$ cat src/rtl/simon_pkg.sv
// simon_pkg: colour codes, one-hot LED decode and player state encodings
package simon_pkg;
  localparam logic [1:0] BLUE   = 2'b00;
  localparam logic [1:0] GREEN  = 2'b01;
  localparam logic [1:0] RED    = 2'b10;
  localparam logic [1:0] YELLOW = 2'b11;
  typedef enum logic [2:0] {S_IDLE, S_FETCH, S_ON, S_OFF, S_DONE} state_t;
  function automatic logic [3:0] colour_onehot(input logic [1:0] c);
    return 4'b0001 << c;
  endfunction
endpackage

$ cat src/rtl/sequence_player_phase_timer.sv
// phase_timer: loadable down-counter; clk/resetn, load/load_val in, tc high at zero
module phase_timer #(
  parameter int CNT_W = 2
) (
  input  logic             clk,
  input  logic             resetn,
  input  logic             load,
  input  logic [CNT_W-1:0] load_val,
  output logic             tc
);
  logic [CNT_W-1:0] r_cnt;
  always_ff @(posedge clk) begin
    if (!resetn) r_cnt <= '0;
    else if (load) r_cnt <= load_val;
    else if (r_cnt != '0) r_cnt <= r_cnt - 1'b1;
  end
  assign tc = (r_cnt == '0);
endmodule

$ cat src/rtl/sequence_player.sv
// sequence_player: plays pattern memory entries 0..last_idx on one-hot LEDs; start/last_idx in, rd_addr/rd_data memory port, led/busy/done out
module sequence_player
  import simon_pkg::*;
#(
  parameter int ADDR_W     = 3,
  parameter int ON_CYCLES  = 50_000_000,
  parameter int OFF_CYCLES = 25_000_000,
  parameter int CNT_W      = $clog2((ON_CYCLES > OFF_CYCLES ? ON_CYCLES : OFF_CYCLES) + 1)
) (
  input  logic              clk,
  input  logic              resetn,
  input  logic              start,
  input  logic [ADDR_W-1:0] last_idx,
  output logic [ADDR_W-1:0] rd_addr,
  input  logic [1:0]        rd_data,
  output logic [3:0]        led,
  output logic              busy,
  output logic              done
);
  state_t            r_state, w_next;
  logic [ADDR_W-1:0] r_idx, r_last;
  logic [1:0]        r_colour;
  logic              w_tc, w_load;
  logic [CNT_W-1:0]  w_load_val;
  logic              w_last;
  assign w_last = (r_idx == r_last);
  // FETCH arms the on-time; the ON terminal count re-arms the same counter for the gap
  assign w_load     = (r_state == S_FETCH) || (r_state == S_ON && w_tc);
  assign w_load_val = (r_state == S_FETCH) ? CNT_W'(ON_CYCLES - 1) : CNT_W'(OFF_CYCLES - 1);
  phase_timer #(.CNT_W(CNT_W)) u_timer (
    .clk      (clk),
    .resetn   (resetn),
    .load     (w_load),
    .load_val (w_load_val),
    .tc       (w_tc)
  );
  always_ff @(posedge clk) begin
    if (!resetn) r_state <= S_IDLE;
    else r_state <= w_next;
  end
  always_comb begin
    w_next = r_state;
    case (r_state)
      S_IDLE:  w_next = start ? S_FETCH : S_IDLE;
      S_FETCH: w_next = S_ON;
      S_ON:    w_next = w_tc ? S_OFF : S_ON;
      S_OFF:   w_next = w_tc ? (w_last ? S_DONE : S_FETCH) : S_OFF;
      S_DONE:  w_next = S_IDLE;
      default: w_next = S_IDLE;
    endcase
  end
  always_ff @(posedge clk) begin
    if (!resetn) begin
      r_idx    <= '0;
      r_last   <= '0;
      r_colour <= BLUE;
    end else begin
      if (r_state == S_IDLE && start) begin
        r_idx  <= '0;
        r_last <= last_idx;
      end
      if (r_state == S_FETCH) r_colour <= rd_data;
      if (r_state == S_OFF && w_tc && !w_last) r_idx <= r_idx + 1'b1;
    end
  end
  always_comb begin
    busy    = (r_state != S_IDLE);
    done    = (r_state == S_DONE);
    led     = (r_state == S_ON) ? colour_onehot(r_colour) : 4'b0000;
    rd_addr = (r_state == S_FETCH || r_state == S_ON || r_state == S_OFF) ? r_idx : '0;
  end
endmodule

$ cat config.mk
export PLATFORM = ihp-sg13g2
export DESIGN_NAME = sequence_player
export DESIGN_NICKNAME = d
export VERILOG_FILES = /design/src/rtl/simon_pkg.sv /design/src/rtl/sequence_player_phase_timer.sv /design/src/rtl/sequence_player.sv
export SDC_FILE = /design/constraint.sdc
export NUM_CORES = 1
export LEC_CHECK = 0
export ABC_AREA = 0
export BUFFER_PORTS_ARGS = -buffer_cell sg13g2_buf_2
export CORE_MARGIN = 30
export CORE_UTILIZATION = 35
export DETAILED_ROUTE_END_ITERATION = 6
export SLEW_MARGIN = 0
export SYNTH_ARGS = -nofsm -noshare
export SYNTH_HDL_FRONTEND = slang
export SYNTH_HIERARCHICAL = 1
export SYNTH_SLANG_ARGS = --single-unit
export TNS_END_PERCENT = 10
$ cat constraint.sdc
create_clock -name clk -period 3 [get_ports clk]
set_clock_uncertainty 0.15 [all_clocks]
set_input_delay 0.15 -clock clk [delete_from_list [all_inputs] [get_ports clk]]
set_output_delay 0.15 -clock clk [all_outputs]
set_load 0.01 [all_outputs]
$ cat ihp-sg13g2_excerpts/config.mk
# Some lines of ihp-sg13g2/config.mk
# The design's config.mk overrides what is set with ?=.
export DONT_USE_CELLS += \
sg13g2_lgcp_1 \
sg13g2_sighold \
sg13g2_slgcp_1 \
sg13g2_dfrbp_2
export IO_PLACER_V ?= Metal2
export IO_PLACER_H ?= Metal3
export CORE_MARGIN ?= 17.5
export PLACE_DENSITY ?= 0.65
export MIN_ROUTING_LAYER    ?= Metal2
export MAX_ROUTING_LAYER    ?= Metal5
$ cat ihp-sg13g2_excerpts/tech.lef
# Some lines of ihp-sg13g2/lef/sg13g2_tech.lef
LAYER Metal1
  TYPE ROUTING ;
  DIRECTION HORIZONTAL ;
  PITCH 0.42 ;
  WIDTH 0.16 ;
END Metal1
LAYER Metal2
  TYPE ROUTING ;
  DIRECTION VERTICAL ;
  PITCH 0.48 ;
  WIDTH 0.20 ;
END Metal2
LAYER Metal3
  TYPE ROUTING ;
  DIRECTION HORIZONTAL ;
  PITCH 0.42 ;
  WIDTH 0.20 ;
END Metal3
LAYER Metal4
  TYPE ROUTING ;
  DIRECTION VERTICAL ;
  PITCH 0.48 ;
  WIDTH 0.20 ;
END Metal4
LAYER Metal5
  TYPE ROUTING ;
  DIRECTION HORIZONTAL ;
  PITCH 0.42 ;
  WIDTH 0.20 ;
END Metal5
# Some lines of ihp-sg13g2/lef/sg13g2_stdcell.lef
SITE CoreSite
  CLASS CORE ;
  SIZE 0.48 BY 3.78 ;
END CoreSite
$ cat ihp-sg13g2_excerpts/setRC.tcl
# Some lines of ihp-sg13g2/setRC.tcl
# kohm/um and pF/um, for estimates until the routed wires are extracted.
set_layer_rc -layer Metal2 -resistance 2.53519E-03 -capacitance 1.69121E-04
set_layer_rc -layer Metal3 -resistance 1.54329E-03 -capacitance 1.82832E-04
set_layer_rc -layer Metal4 -resistance 6.31424E-04 -capacitance 1.66454E-04
set_layer_rc -layer Metal5 -resistance 6.84051E-04 -capacitance 8.57431E-05
set_wire_rc -signal -resistance 2.07259E-03 -capacitance 1.73072E-04
set_wire_rc -clock -resistance 2.48603E-03 -capacitance 1.44812E-04
$ cat ihp-sg13g2_excerpts/cells.lib
/* Excerpt of the cell library that the flow read, with its values unchanged. Cells: for some kinds
   of gate, the type with the most total area after synthesis of run 1. Some cells of the worst
   setup path after layout of run 1 are included. Delay tables are given for some arcs of that path,
   cut to the rows and columns near its slews and loads. Everything else is left out. */
/* ihp-sg13g2/lib/sg13g2_stdcell_typ_1p20V_25C.lib */
library (sg13g2_stdcell_typ_1p20V_25C) {
  delay_model : table_lookup;
  capacitive_load_unit (1,pf);
  leakage_power_unit : "1pW";
  time_unit : "1ns";
  voltage_unit : "1V";
  nom_temperature : 25;
  nom_voltage : 1.2;
  operating_conditions (sg13g2_stdcell_typ_1p20V_25C) {
    process : 1;
    temperature : 25;
    voltage : 1.2;
  }
  lu_table_template (TIMING_DELAY_7x7ds1) {
    variable_1 : input_net_transition;
    variable_2 : total_output_net_capacitance;
  }
  cell (sg13g2_a21oi_1) {
    area : 9.072;
    cell_leakage_power : 114.477;
    pin (Y) {
      direction : "output";
      function : "!((A1*A2)+B1)";
      timing () {
        related_pin : "A2";
        timing_sense : negative_unate;
        timing_type : combinational;
        cell_rise (TIMING_DELAY_7x7ds1) {
          index_1 ("0.0186, 0.0966, 0.174");
          index_2 ("0.001, 0.0234");
          values ( \
            "0.0549455, 0.186451", \
            "0.0831245, 0.219637", \
            "0.100136, 0.247476" \
          );
        }
      }
    }
    pin (A1) {
      direction : "input";
      capacitance : 0.00301392;
      rise_capacitance : 0.00298592;
      fall_capacitance : 0.00304192;
    }
    pin (A2) {
      direction : "input";
      capacitance : 0.00304949;
      rise_capacitance : 0.00309582;
      fall_capacitance : 0.00300316;
    }
    pin (B1) {
      direction : "input";
      capacitance : 0.00287829;
      rise_capacitance : 0.0029488;
      fall_capacitance : 0.00280779;
    }
  }
  cell (sg13g2_dfrbpq_1) {
    area : 48.9888;
    cell_leakage_power : 510.516;
    pin (Q) {
      direction : "output";
      function : "IQ";
    }
    pin (CLK) {
      direction : "input";
      capacitance : 0.00276968;
      rise_capacitance : 0.00296935;
      fall_capacitance : 0.00253673;
    }
    pin (D) {
      direction : "input";
      capacitance : 0.00141962;
      rise_capacitance : 0.00140953;
      fall_capacitance : 0.00142972;
    }
    pin (RESET_B) {
      direction : "input";
      capacitance : 0.00508666;
      rise_capacitance : 0.00509659;
      fall_capacitance : 0.00507838;
    }
    ff (IQ,IQN) {
      clear : "RESET_B'";
      clocked_on : "CLK";
      next_state : "D";
    }
  }
  cell (sg13g2_nand2_1) {
    area : 7.2576;
    cell_leakage_power : 81.2456;
    pin (Y) {
      direction : "output";
      function : "!(A*B)";
      timing () {
        related_pin : "B";
        timing_sense : negative_unate;
        timing_type : combinational;
        cell_fall (TIMING_DELAY_7x7ds1) {
          index_1 ("0.0966, 0.174, 0.3294");
          index_2 ("0.001, 0.0234");
          values ( \
            "0.0596944, 0.16506", \
            "0.0739712, 0.196359", \
            "0.0923331, 0.247586" \
          );
        }
      }
    }
    pin (A) {
      direction : "input";
      capacitance : 0.00288593;
      rise_capacitance : 0.00292764;
      fall_capacitance : 0.00284422;
    }
    pin (B) {
      direction : "input";
      capacitance : 0.00297812;
      rise_capacitance : 0.00309603;
      fall_capacitance : 0.0028602;
    }
  }
  cell (sg13g2_nor2_1) {
    area : 7.2576;
    cell_leakage_power : 82.9235;
    pin (Y) {
      direction : "output";
      function : "!(A+B)";
      timing () {
        related_pin : "A";
        timing_sense : negative_unate;
        timing_type : combinational;
        cell_rise (TIMING_DELAY_7x7ds1) {
          index_1 ("0.0186, 0.0966, 0.174");
          index_2 ("0.0234, 0.039");
          values ( \
            "0.172917, 0.262696", \
            "0.20404, 0.294121", \
            "0.231196, 0.322426" \
          );
        }
      }
    }
    pin (A) {
      direction : "input";
      capacitance : 0.00304068;
      rise_capacitance : 0.00301218;
      fall_capacitance : 0.00306918;
    }
    pin (B) {
      direction : "input";
      capacitance : 0.00291906;
      rise_capacitance : 0.00299277;
      fall_capacitance : 0.00284534;
    }
  }
  cell (sg13g2_o21ai_1) {
    area : 9.072;
    cell_leakage_power : 126.64;
    pin (Y) {
      direction : "output";
      function : "!((A1+A2)*B1)";
    }
    pin (A1) {
      direction : "input";
      capacitance : 0.00337155;
      rise_capacitance : 0.00346418;
      fall_capacitance : 0.00327892;
    }
    pin (A2) {
      direction : "input";
      capacitance : 0.0033406;
      rise_capacitance : 0.00352754;
      fall_capacitance : 0.00315366;
    }
    pin (B1) {
      direction : "input";
      capacitance : 0.00320963;
      rise_capacitance : 0.00329962;
      fall_capacitance : 0.00311964;
    }
  }
  cell (sg13g2_or3_1) {
    area : 12.7008;
    pin (X) {
      direction : "output";
      function : "(A+B+C)";
      timing () {
        related_pin : "B";
        timing_sense : positive_unate;
        timing_type : combinational;
        cell_fall (TIMING_DELAY_7x7ds1) {
          index_1 ("0.174, 0.3294, 0.6408");
          index_2 ("0.001, 0.0234, 0.039, 0.0648");
          values ( \
            "0.177169, 0.254006, 0.292505, 0.351961", \
            "0.209146, 0.28931, 0.328312, 0.388304", \
            "0.253286, 0.340232, 0.380473, 0.440705" \
          );
        }
      }
    }
    pin (A) {
      direction : "input";
      capacitance : 0.00259423;
      rise_capacitance : 0.00260481;
      fall_capacitance : 0.00258366;
    }
    pin (B) {
      direction : "input";
      capacitance : 0.00252763;
      rise_capacitance : 0.00256438;
      fall_capacitance : 0.00249088;
    }
    pin (C) {
      direction : "input";
      capacitance : 0.00240308;
      rise_capacitance : 0.00249939;
      fall_capacitance : 0.00230678;
    }
  }
}
### Yosys cells after proc, flatten, opt, wreduce, memory -nomap -nowiden

Index checks and enable logic that the tools add are counted.

* flip-flop bits (word level): 37
* bits of input ports: 8
* output and inout port bits: 9
* logic and storage cells: 39

* add/sub/neg operators: 2
* equal/unequal tests: 5
* shift operators: 1
* multiplexer cells: 12
* reduce and logical (&&, ||, !) cells: 14

Operator list (count)
* $mux 26: 3
* $logic_not 26->1: 1
* $reduce_bool 26->1: 1
* $sub 26x1->26 const B: 1
* $mux 3: 5
* $pmux 3 s4: 1
* $eq 3x2->1 const B: 2
* $logic_and 1x1->1: 4
* $mux 4: 1
* $reduce_bool 2->1: 2
* $shl 1x2->4 const A: 1
* $add 3x1->3 const B: 1
* $eq 3x1->1 const B: 1
* $eq 3x3->1: 1
* $eq 3x3->1 const B: 1
* $logic_not 3->1: 1
* $logic_or 1x1->1: 3
* $reduce_bool 3->1: 1
* $mux 1: 2
* $logic_not 1->1: 1

### Logic depth before layout (Yosys ltp)

Gate-level depths: netlist of run 1.

* depth in word-level cells: 4
* mapped depth: 13
* gate-level depth less buffers: 12

### Hierarchy

The synthesis of run 1 kept the hierarchy.

Modules (own cells, without submodules)
* phase_timer: instances 1, cells an instance 184, area an instance 2765.0 um^2
* sequence_player: instances 1, cells an instance 85, area an instance 1264.6 um^2

### Worst setup path before layout of run 1

OpenSTA, ideal clock, no wires.

* path type: reg-to-reg
* start: register u_timer.r_cnt[14]
* end: register u_timer.r_cnt[20]
* arrival time: 1.815 ns
* path slack: 0.915 ns
* cell stages (with the launch flop): 14
* path buffers: 1
* cell sequence: dfrbpq_1 nor4_1 nand4_1 or3_1 buf_4 inv_1 inv_1 or2_1 a21oi_1 inv_1 nor2_1 nand2_1 nand3b_1 and4_1

* word-level cells in the longest chain between the ends: 4

Ends and longest elaborated chain
* from (decl): RTL line sequence_player_phase_timer.sv:11 `logic [CNT_W-1:0] r_cnt;`
* from (signal assigned): RTL line sequence_player_phase_timer.sv:14 `else if (load) r_cnt <= load_val;`
* from (signal assigned): RTL line sequence_player_phase_timer.sv:15 `else if (r_cnt != '0) r_cnt <= r_cnt - 1'b1;`
* $logic_not 26->1 *: RTL line sequence_player_phase_timer.sv:17 `assign tc = (r_cnt == '0);`
* net w_tc: RTL line sequence_player.sv:23 `logic w_tc, w_load;`
* $logic_and 1x1->1 *: RTL line sequence_player.sv:28 `assign w_load = (r_state == S_FETCH) || (r_state == S_ON && w_tc);`
* $logic_or 1x1->1 *: RTL line sequence_player.sv:28
* net w_load: RTL line sequence_player.sv:23
* $mux 26 / $reduce_bool 2->1 (equally long branches)

The timed path passes the listed nets; every way through them passes the cells marked *. The select of a mux whose other input is x is not followed.
A chain may end at the register's enable or synchronous reset.

### Worst setup path in the final report of run 1

* start: register u_timer.r_cnt[8]
* end: register u_timer.r_cnt[20]

The elaborated chain is that of the path after synthesis.

### The excerpt's cells in the synthesized netlist of run 1

Instances and area
* dfrbpq_1: count 37, area of all instances 1812.6 um^2
* o21ai_1: count 24, area of all instances 217.7 um^2
* nand2_1: count 25, area of all instances 181.4 um^2
* nor2_1: count 22, area of all instances 159.7 um^2
* a21oi_1: count 16, area of all instances 145.2 um^2
* or3_1: count 1, area of all instances 12.7 um^2
* other types (29): count 144, area of all instances 1500.4 um^2
* all cells: count 269, area of all instances 4029.6 um^2

### Worst setup path after layout of run 1, arc by arc

With extracted wires. A load is pins plus wire; the timer also models wire resistance, so a delay can differ from the table's value at that load.

* path type: reg-to-reg
* clock arrival at the launching flip-flop: 0.2302 ns

Arcs
* dfrbpq_1: pins CLK->Q, edge in and out rise->fall, input wire delay 0.0000 ns, slew at the input 0.0417 ns, fanout 4, load capacitance 0.0232 pF, arc delay 0.2194 ns
* nor4_2: pins A->Y, edge in and out fall->rise, input wire delay 0.0004 ns, slew at the input 0.0774 ns, fanout 4, load capacitance 0.0215 pF, arc delay 0.2536 ns
* nand4_1: pins B->Y, edge in and out rise->fall, input wire delay 0.0003 ns, slew at the input 0.2322 ns, fanout 6, load capacitance 0.0252 pF, arc delay 0.3463 ns
* or3_1: pins B->X, edge in and out fall->fall, input wire delay 0.0002 ns, slew at the input 0.3095 ns, fanout 7, load capacitance 0.0294 pF, arc delay 0.2996 ns
* inv_1: pins A->Y, edge in and out fall->rise, input wire delay 0.0004 ns, slew at the input 0.1137 ns, fanout 3, load capacitance 0.0138 pF, arc delay 0.0950 ns
* inv_1: pins A->Y, edge in and out rise->fall, input wire delay 0.0002 ns, slew at the input 0.0796 ns, fanout 2, load capacitance 0.0066 pF, arc delay 0.0535 ns
* or2_1: pins A->X, edge in and out fall->fall, input wire delay 0.0000 ns, slew at the input 0.0367 ns, fanout 1, load capacitance 0.0046 pF, arc delay 0.1098 ns
* a21oi_1: pins A2->Y, edge in and out fall->rise, input wire delay 0.0000 ns, slew at the input 0.0338 ns, fanout 2, load capacitance 0.0069 pF, arc delay 0.0952 ns
* inv_1: pins A->Y, edge in and out rise->fall, input wire delay 0.0001 ns, slew at the input 0.0883 ns, fanout 7, load capacitance 0.0267 pF, arc delay 0.1207 ns
* nor2_1: pins A->Y, edge in and out fall->rise, input wire delay 0.0001 ns, slew at the input 0.0952 ns, fanout 7, load capacitance 0.0311 pF, arc delay 0.2477 ns
* nand2_1: pins B->Y, edge in and out rise->fall, input wire delay 0.0004 ns, slew at the input 0.2669 ns, fanout 3, load capacitance 0.0129 pF, arc delay 0.1603 ns
* nand3b_1: pins C->Y, edge in and out fall->rise, input wire delay 0.0002 ns, slew at the input 0.1138 ns, fanout 1, load capacitance 0.0032 pF, arc delay 0.0741 ns
* and4_1: pins D->X, edge in and out rise->rise, input wire delay 0.0000 ns, slew at the input 0.0522 ns, fanout 1, load capacitance 0.0024 pF, arc delay 0.1568 ns

* arrival time: 2.4646 ns
* required time: 2.9656 ns
* path slack: 0.5010 ns

==> out/qor.yml, run 1 <==
clocking:
  clock_latency_ns: 0.23
  cts_sinks: 37
  cts_resized: 0
  clk_pin_slew_ns: 0.04
  cts_setup_buffers: 0
  cts_buffers: 9
  cts_max_path_buffers: 2
  ctsHoldBuffers: 0
  cts_htree_levels: 3
  cts_tree: "built"
  cts_root_buf: "buf_4"
layout:
  syn2layout_area_growth_pct: 16.5
  n_fill_cell: 732
  final_util: 0.414
  drive_gt1_frac: 0.0881
  seq_area_um2: 1810
  n_antenna_cell: 0
  final_nets: 359
  fin_cells: 352
  multi_input_area_um2: 2000
floorplanning:
  dieArea_um2: 28000
  tap_cells: 0
  core_area_um2: 11300
  start_util: 0.356
  dieHeight_um: 167
  io_pins: 17
  rows: 28
  die_x_um: 167
drt:
  metal4_length_um: 84
  drt_first_pass_iters: 4
  wirelength_metal2_um: 3600
  wirelength_um: 7100
  avgRoutedWirePerCell_um: 20.2
  vias: 1978
  wl_metal3_um: 3420
  route.detailed.drc: 0
  drtIter0Drc: 93
  via_per_inst: 5.62
  ant_nets: 0
critical_path:
  r2r-start: "u_timer/r_cnt[8]"
  ff2ff_path_depth: 12
  crit_start: "u_timer/r_cnt[8]"
  cp.depth: 12
  worst_r2r_endpoint: "u_timer/r_cnt[20]"
  crit_buf_inv: 3
  r2r_slack_ns: 0.50
  crit_path_max_fanout: 7
  crit_chain: "nor4_2, nand4_1, or3_1, inv_1, inv_1, or2_1, a21oi_1, inv_1, nor2_1, nand2_1, nand3b_1, and4_1"
  slowest_stage: "nand4_1"
  worstPathArrival_ns: 2.46
  cp-start-kind: "register"
  critPathRequiredTime_ns: 2.97
  cp-endpoint: "u_timer/r_cnt[20]"
  path_delay_family: "simple AND/OR/NAND/NOR gates"
  worstSetupEndpointType: "register"
  worst_path_most_repeated_cell: "inv_1"
  cpPeakStageDelay_ns: 0.35
  path_class: "reg -> reg"
timing:
  rsz0062_at_grt: "no"
  min_period_over_period: 0.833
  setup_slack_ns: 0.501
  worst_pin_slew_ns: 0.437
  drv_fanout: 0
  tns_ns: 0
  finalSetupViolCount: 0
  fmax_mhz: 400
  layout_min_cycle_time_ns: 2.50
  finalHoldViolations: 0
  maxSlewViolCount: 0
  slew_headroom: 0.826
power_and_ir_drop:
  p_per_area_nw_per_um2: 350
  irDropWorstVdd_v: 0.00293
  p_leak_nw: 425
global_routing:
  top_usage_layer: "Metal2"
  use_metal4: 0
  grt_pass1_wl_um: 11100
  antenna_found_initial: 0
  grt.metal2_usage: 0.0801
  grt_pass1_vias: 1889
  grt_max_degree: 9
  grt_util_all_layers: 0.0345
  grt_overflow: 0
  grt_use_metal3: 0.0599
synth:
  ys_seq_area_frac: 0.450
  synth_top_area_frac: 0.450
  syn_inst: 269
  synth_cell_type_count: 35
  syn_area_um2: 4030
  ys_warn_count: 4
  post_synth.cell_area_avg_um2: 15.0
  ys_seq_elements: 37
  synth_flop_cell: "dfrbpq_1"
  yosys.area.top_type: "dfrbpq_1"
  yosys-top-cells-area: "dfrbpq_1, o21ai_1, nand2_1"
placement:
  hpwlAfterDp_um: 5430
  portBuffers: 16
  gp_congestion: 0.505
  dp_slack_ns: 0.569
  dp.cells: 340
outcome:
  status: "finished clean"
flow_run:
  max_cap_violations: 0
worst_hold_path:
  hp-class: "in -> reg"
synth_stat cells, types with 2 or more instances:
master    instances
dfrbpq_1         37
nand2_1          25
o21ai_1          24
nor2_1           22
a21oi_1          16
inv_1            16
nand3_1          16
nor3_1           15
and2_1           12
xnor2_1          10
nand2b_1          9
nor4_1            9
buf_1             8
nand4_1           7
mux2_1            5
a22oi_1           4
nor2b_1           4
a221oi_1          3
nand3b_1          3
nor4_2            3
or2_1             3
xor2_1            3
or4_1             2
tiehi             2
how the worst min path moves through the flow:
stage	start	end	slack (ns)	cells past startpoint
after floorplan	start	r_state[0]	0.14	2
after global placement	u_timer/r_cnt[12]	u_timer/r_cnt[12]	0.19	2
after detailed placement	u_timer/r_cnt[25]	u_timer/r_cnt[25]	0.19	2
after CTS	rd_data[0]	r_colour[0]	0.02	3
after global routing	rd_data[0]	r_colour[0]	0.005	3
final	resetn	u_timer/r_cnt[25]	0.02	3
kinds of logic after synthesis:
group / synth area share
compound gates: 0.115
flops: 0.450
buf+inv: 0.0477
other cells: 0.00540
mux: 0.0225
simple gates: 0.313
xor+xnor: 0.0468
placed cells by master, fill, tap and decap left out, types with 15 or more instances in the layout:
cell and instances:
o21ai_1 24, nor3_1 15, nand3_1 16, tiehi 51
inv_1 19, a21oi_1 16, nor2_1 22, buf_2 16
dfrbpq_1 37, nand2_1 25
sequential cells by signal, indices dropped and copies added (netlist names):
signal,flops
r_colour,2
r_idx,3
r_last,3
r_state,3
u_timer/r_cnt,26
where the power goes:
group	internal [W]	switching [W]	total, W
combinational	0.000206	0.000274	0.000481
clock	0.000113	0.000119	0.000232
sequential	0.000846	0.0000828	0.000929
total	0.00117	0.000476	0.00164
final cells by class:
cell class / count / area share
clock buffer: 9 / 0.0278
clock inverter: 3 / 0.00348
inverter: 16 / 0.0185
multi-input combinational: 202 / 0.427
sequential: 37 / 0.386
tie: 55 / 0.0850
timing repair buffer: 30 / 0.0526
per-layer routing:
| layer | share of wire | vias up |
|---|---|---|
| Metal1 | - | 1075 |
| Metal2 | 0.51 | 880 |
| Metal3 | 0.48 | 23 |
| Metal4 | 0.012 | 0 |
| Metal5 | 0 | - |
worst min-delay path, delay by kind of cell:
| family | cells | cell delay, ns |
|---|---|---|
| buf+inv | 2 | 0.16 |
| compound gates | 1 | 0.05 |
through the flow:
stage / cell area, um2 / hold WS [ns] / total power [W]
5_1_grt: 4700 / 0.00508 / 0.00173
6_report: 4700 / 0.0242 / 0.00164
2_1_floorplan: 4410 / 0.140 / 0.00130
3_3_place_gp: 4550 / 0.190 / 0.00141
3_5_place_dp: 4550 / 0.186 / 0.00141
4_1_cts: 4700 / 0.0171 / 0.00165
(Power assumes the default switching activity.)
==> inputs of run 2 (changes only) <==
Clock period 3 ns to 2.3 ns, I/O delays scaled along.
==> run 2 against run 1 <==
Core utilization is 1.3 points higher. Non-clock buffer count is 13 higher. Flip-flop and latch count stayed put.
==> out/qor.yml, run 2 (synthesized netlist as in run 1, its figures left out) <==
critical_path:
  r2r-start: "u_timer/r_cnt[0]"
  crit_path_max_fanout: 8
  cpPeakStageDelay_ns: 0.24
  worstSetupEndpointType: "register"
  worst_path_most_repeated_cell: "buf_1"
  ff2ff_path_depth: 13
  path_class: "reg -> reg"
  slowest_stage: "dfrbpq_1"
  cp-start-kind: "register"
  worst_r2r_endpoint: "u_timer/r_cnt[3]"
  critPathRequiredTime_ns: 2.26
  r2r_slack_ns: 0.24
  worstPathArrival_ns: 2.02
  crit_chain: "nor4_2, nand4_1, or3_1, inv_1, inv_1, or2_1, a21oi_1, buf_1, buf_1, buf_1, a21oi_1, a22oi_1, nor2_1"
layout:
  final_nets: 372
  largest_reg_flops: 26
  final_area_um2: 4840
  syn2layout_area_growth_pct: 20.2
  regMostFlops: "u_timer/r_cnt"
  n_antenna_cell: 0
  layout_common_cells: "tiehi, dfrbpq_1, nand2_1"
  drive_gt1_frac: 0.0849
  final_util: 0.428
  layout_commonest_cell: "tiehi"
timing:
  finalHoldViolations: 0
  rsz0062_at_grt: "no"
  setup_slack_ns: 0.243
  maxSlewViolCount: 0
  worst_pin_slew_ns: 0.377
  fmax_mhz: 486
  min_period_over_period: 0.895
  layout_min_cycle_time_ns: 2.06
  drv_fanout: 0
  slew_headroom: 0.850
  tns_ns: 0
  finalSetupViolCount: 0
placement:
  placed_area_um2: 4600
  dp_slack_ns: 0.243
  gp_congestion: 0.501
  hpwlAfterDp_um: 5500
  portBuffers: 16
power_and_ir_drop:
  irDropWorstVdd_v: 0.00450
  power_switching_w: 0.000619
  p_per_area_nw_per_um2: 446
  power_frac_comb: 0.302
  clockPowerShare: 0.136
  p_leak_nw: 418
  swShare: 0.287
  seqPwrFrac: 0.561
  finalPower_w: 0.00216
  p_int_w: 0.00154
floorplanning:
  io_pins: 17
  rows: 28
  tap_cells: 0
  dieHeight_um: 167
  die_x_um: 167
  dieArea_um2: 28000
  core_area_um2: 11300
  start_util: 0.356
clocking:
  clk_pin_slew_ns: 0.04
  cts_buffers: 9
  cts_max_path_buffers: 2
  cts_root_buf: "buf_4"
  cts_htree_levels: 3
  cts_setup_buffers: 0
  clock_latency_ns: 0.23
  cts_sinks: 37
  cts_tree: "built"
drt:
  ant_nets: 0
  via_per_inst: 5.51
  drt_first_pass_iters: 4
  avgRoutedWirePerCell_um: 19.6
  vias: 2010
  wirelength_um: 7140
  drtIter0Drc: 135
  route.detailed.drc: 0
global_routing:
  grt_util_all_layers: 0.0357
  grt_pass1_vias: 2017
  grt_max_degree: 9
  grt_overflow: 0
  antenna_found_initial: 0
  grt_pass1_wl_um: 11500
flow_run:
  max_cap_violations: 0
worst_hold_path:
  min_to: "u_timer/r_cnt[25]"
  whs_path_depth: 3
  hp-class: "in -> reg"
  hold_path.startpoint: "resetn"
outcome:
  status: "finished clean"
==> run 2: cell count changes in the layout (fill, tap and decap cells not counted), sizes merged <==
cell         delta
dlygate4sd3     +6
buf             +7
==> run 2: what timing repair did <==
action,CTS,global route
hold buffers,6,0
resized for setup,0,0
hold endpoints to repair,6,0
==> run 2: power by group through the flow <==
stage / Sequential, W / Clock, W / Combinational (W)
floorplan: 0.00119 / 0 / 0.000503
global placement: 0.00122 / 0 / 0.000642
detailed placement: 0.00122 / 0 / 0.000636
CTS: 0.00121 / 0.000308 / 0.000647
global route: 0.00123 / 0.000337 / 0.000715
finish: 0.00121 / 0.000294 / 0.000652
==> run 2: worst max-delay path by stage <==
stage | start | end | slack (ns) | cells past startpoint
2_1_floorplan | u_timer/r_cnt[14] | u_timer/r_cnt[20] | 0.22 | 13
3_3_place_gp | u_timer/r_cnt[8] | u_timer/r_cnt[3] | 0.28 | 13
3_5_place_dp | u_timer/r_cnt[0] | u_timer/r_cnt[3] | 0.24 | 13
4_1_cts | u_timer/r_cnt[0] | u_timer/r_cnt[3] | 0.23 | 13
5_1_grt | u_timer/r_cnt[0] | u_timer/r_cnt[1] | 0.04 | 13
6_report | u_timer/r_cnt[0] | u_timer/r_cnt[3] | 0.24 | 13
==> run 2: per-stage QoR <==
step | cells | hold slack, ns
2_1_floorplan | 321 | 0.105
3_3_place_gp | 347 | 0.182
3_5_place_dp | 347 | 0.193
4_1_cts | 365 | 0.00695
5_1_grt | 365 | 0.0257
6_report | 365 | 0.0228
==> run 2: area by class of cell <==
cell class | count | area, um2
clock buffer | 9 | 131
clock inverter | 3 | 16.3
fill | 726 | 6480
inverter | 16 | 87.1
multi-input combinational | 202 | 2000
sequential | 37 | 1810
tie | 55 | 399
timing repair buffer | 43 | 396
==> run 2: metal layers <==
metal / vias to the layer above / wire length (um) / track usage
Metal1: 1101 / - / -
Metal2: 873 / 3600 / 0.0799
Metal3: 36 / 3410 / 0.0642
Metal4: 0 / 120 / 0
Metal5: - / 0 / 0
==> run 2: worst max-delay path: cells and delay by family (launching register included) <==
family / cells / cell delay, ns
flops: 1 / 0.24
simple gates: 5 / 0.75
compound gates: 3 / 0.23
buf+inv: 5 / 0.56
==> inputs of run 3 (changes only) <==
Settings changed: PLACE_DENSITY_LB_ADDON set to 0.1.
==> run 3 against run 2 <==
Clock power rose by 3%. Power rose by 0.65%. Non-clock buffer count rose by 1. Sequential share of layout area fell by 0.24 points. Via count fell by 2.0%. Register-to-register slack got worse by 0.03 ns. Largest cell class unchanged. Highest routed layer unchanged.
==> out/qor.yml, run 3 (synthesized netlist as in run 1, its figures left out) <==
critical_path:
  worstSetupEndpointType: "register"
  worstPathArrival_ns: 2.03
  cp-start-kind: "register"
  crit_path_max_fanout: 8
  r2r-start: "u_timer/r_cnt[8]"
  path_class: "reg -> reg"
  worst_path_most_repeated_cell: "inv_1"
  crit_chain: "nor4_2, nand4_1, or3_1, inv_1, inv_1, or2_1, a21oi_1, inv_1, buf_1, nand3_1, buf_1, o21ai_1"
  ff2ff_path_depth: 12
  r2r_slack_ns: 0.21
  path_delay_family: "simple AND/OR/NAND/NOR gates"
  worst_r2r_endpoint: "u_timer/r_cnt[23]"
  crit_buf_inv: 5
  slowest_stage: "buf_1"
  critPathRequiredTime_ns: 2.24
  cpPeakStageDelay_ns: 0.23
drt:
  vias: 1969
  metal4_length_um: 34
  wl_metal3_um: 3510
  drtIter0Drc: 117
  drt_first_pass_iters: 4
  avgRoutedWirePerCell_um: 20.9
  ant_nets: 0
  route.detailed.drc: 0
  wirelength_um: 7650
  wirelength_metal2_um: 4100
  via_per_inst: 5.38
clocking:
  cts_htree_levels: 3
  clk_pin_slew_ns: 0.04
  cts_sinks: 37
  cts_setup_buffers: 0
  cts_max_path_buffers: 2
  clock_latency_ns: 0.23
  cts_tree: "built"
  cts_buffers: 9
  cts_root_buf: "buf_4"
power_and_ir_drop:
  p_leak_nw: 412
  irDropWorstVdd_v: 0.00422
  p_per_area_nw_per_um2: 446
global_routing:
  grt_overflow: 0
  grt_util_all_layers: 0.0391
  grt_max_degree: 9
  grt_pass1_wl_um: 12400
  antenna_found_initial: 0
  grt_pass1_vias: 2038
worst_hold_path:
  min_to: "u_timer/r_cnt[25]"
  hold_path.startpoint: "u_timer/r_cnt[25]"
  whs_path_depth: 2
  hp-class: "reg -> reg"
floorplanning:
  tap_cells: 0
  io_pins: 17
  start_util: 0.356
  die_x_um: 167
  dieArea_um2: 28000
  core_area_um2: 11300
  dieHeight_um: 167
  rows: 28
outcome:
  status: "finished clean"
placement:
  hpwlAfterDp_um: 5850
  gp_congestion: 0.501
  dp_slack_ns: 0.164
  portBuffers: 16
layout:
  seq_area_um2: 1810
  regMostFlops: "u_timer/r_cnt"
  largest_reg_flops: 26
  layout_common_cells: "tiehi, dfrbpq_1, nand2_1"
  n_antenna_cell: 0
  multi_input_area_um2: 2010
  syn2layout_area_growth_pct: 21.0
  n_fill_cell: 742
  drive_gt1_frac: 0.0929
  layout_commonest_cell: "tiehi"
  final_nets: 373
timing:
  finalHoldViolations: 0
  tns_ns: 0
  slew_headroom: 0.860
  worst_pin_slew_ns: 0.351
  finalSetupViolCount: 0
  rsz0062_at_grt: "no"
  fmax_mhz: 479
  drv_fanout: 0
  min_period_over_period: 0.908
  setup_slack_ns: 0.211
  layout_min_cycle_time_ns: 2.09
  maxSlewViolCount: 0
flow_run:
  max_cap_violations: 0
run 3: cell count changes in the layout (fill, tap and decap cells not counted), sizes merged:
cell	before	now
dlygate4sd3	6	7
run 3: area by class of cell:
cell class,instances,area share
Tie cell,55,0.0819
Multi-Input combinational cell,202,0.413
Sequential cell,37,0.372
Clock buffer,9,0.0268
Timing Repair Buffer,44,0.0852
Clock inverter,3,0.00335
Inverter,16,0.0179
run 3: how the worst max path moves through the flow:
stage	start	endpoint	slack [ns]	depth (start not counted)
floorplan	u_timer/r_cnt[14]	u_timer/r_cnt[20]	0.22	13
finish	u_timer/r_cnt[8]	u_timer/r_cnt[23]	0.21	12
detailed placement	u_timer/r_cnt[8]	u_timer/r_cnt[3]	0.16	13
global placement	u_timer/r_cnt[8]	u_timer/r_cnt[1]	0.22	13
CTS	u_timer/r_cnt[8]	u_timer/r_cnt[1]	0.15	13
global route	u_timer/r_cnt[8]	u_timer/r_cnt[4]	0.03	13
run 3: routing by layer:
layer,vias to the layer above,GRT usage,share of wire
Metal1,1100,-,-
Metal2,855,0.0970,0.54
Metal3,14,0.0630,0.46
Metal4,0,0,0.0044
Metal5,-,0,0
run 3: report_power, final:
part           internal [W]  switching [W]
logic              0.000292       0.000372
registers           0.00110       0.000104
clock network      0.000147       0.000156
run 3: worst reg2reg max path: cells and delay by family, from the launching register on:
family | cells | stage delay [ns]
simple gates | 5 | 0.84
buf+inv | 5 | 0.53
flops | 1 | 0.22
compound gates | 2 | 0.22
run 3: stage by stage:
stage | power, W | utilization | instances | area (um2) | hold slack, ns
6_report | 0.00217 | 0.430 | 366 | 4880 | 0.202
4_1_cts | 0.00218 | 0.428 | 365 | 4840 | 0.00224
5_1_grt | 0.00232 | 0.430 | 366 | 4880 | 0.235
2_1_floorplan | 0.00169 | - | 321 | 4410 | 0.105
3_3_place_gp | 0.00186 | 0.406 | 347 | 4600 | 0.195
3_5_place_dp | 0.00186 | 0.406 | 347 | 4600 | 0.191
run 3: what timing repair did:
item | CTS | global route
hold endpoints to repair | 6 | 1
resized for setup | 0 | 3
hold buffers | 6 | 1
setup endpoints to repair | 0 | 3
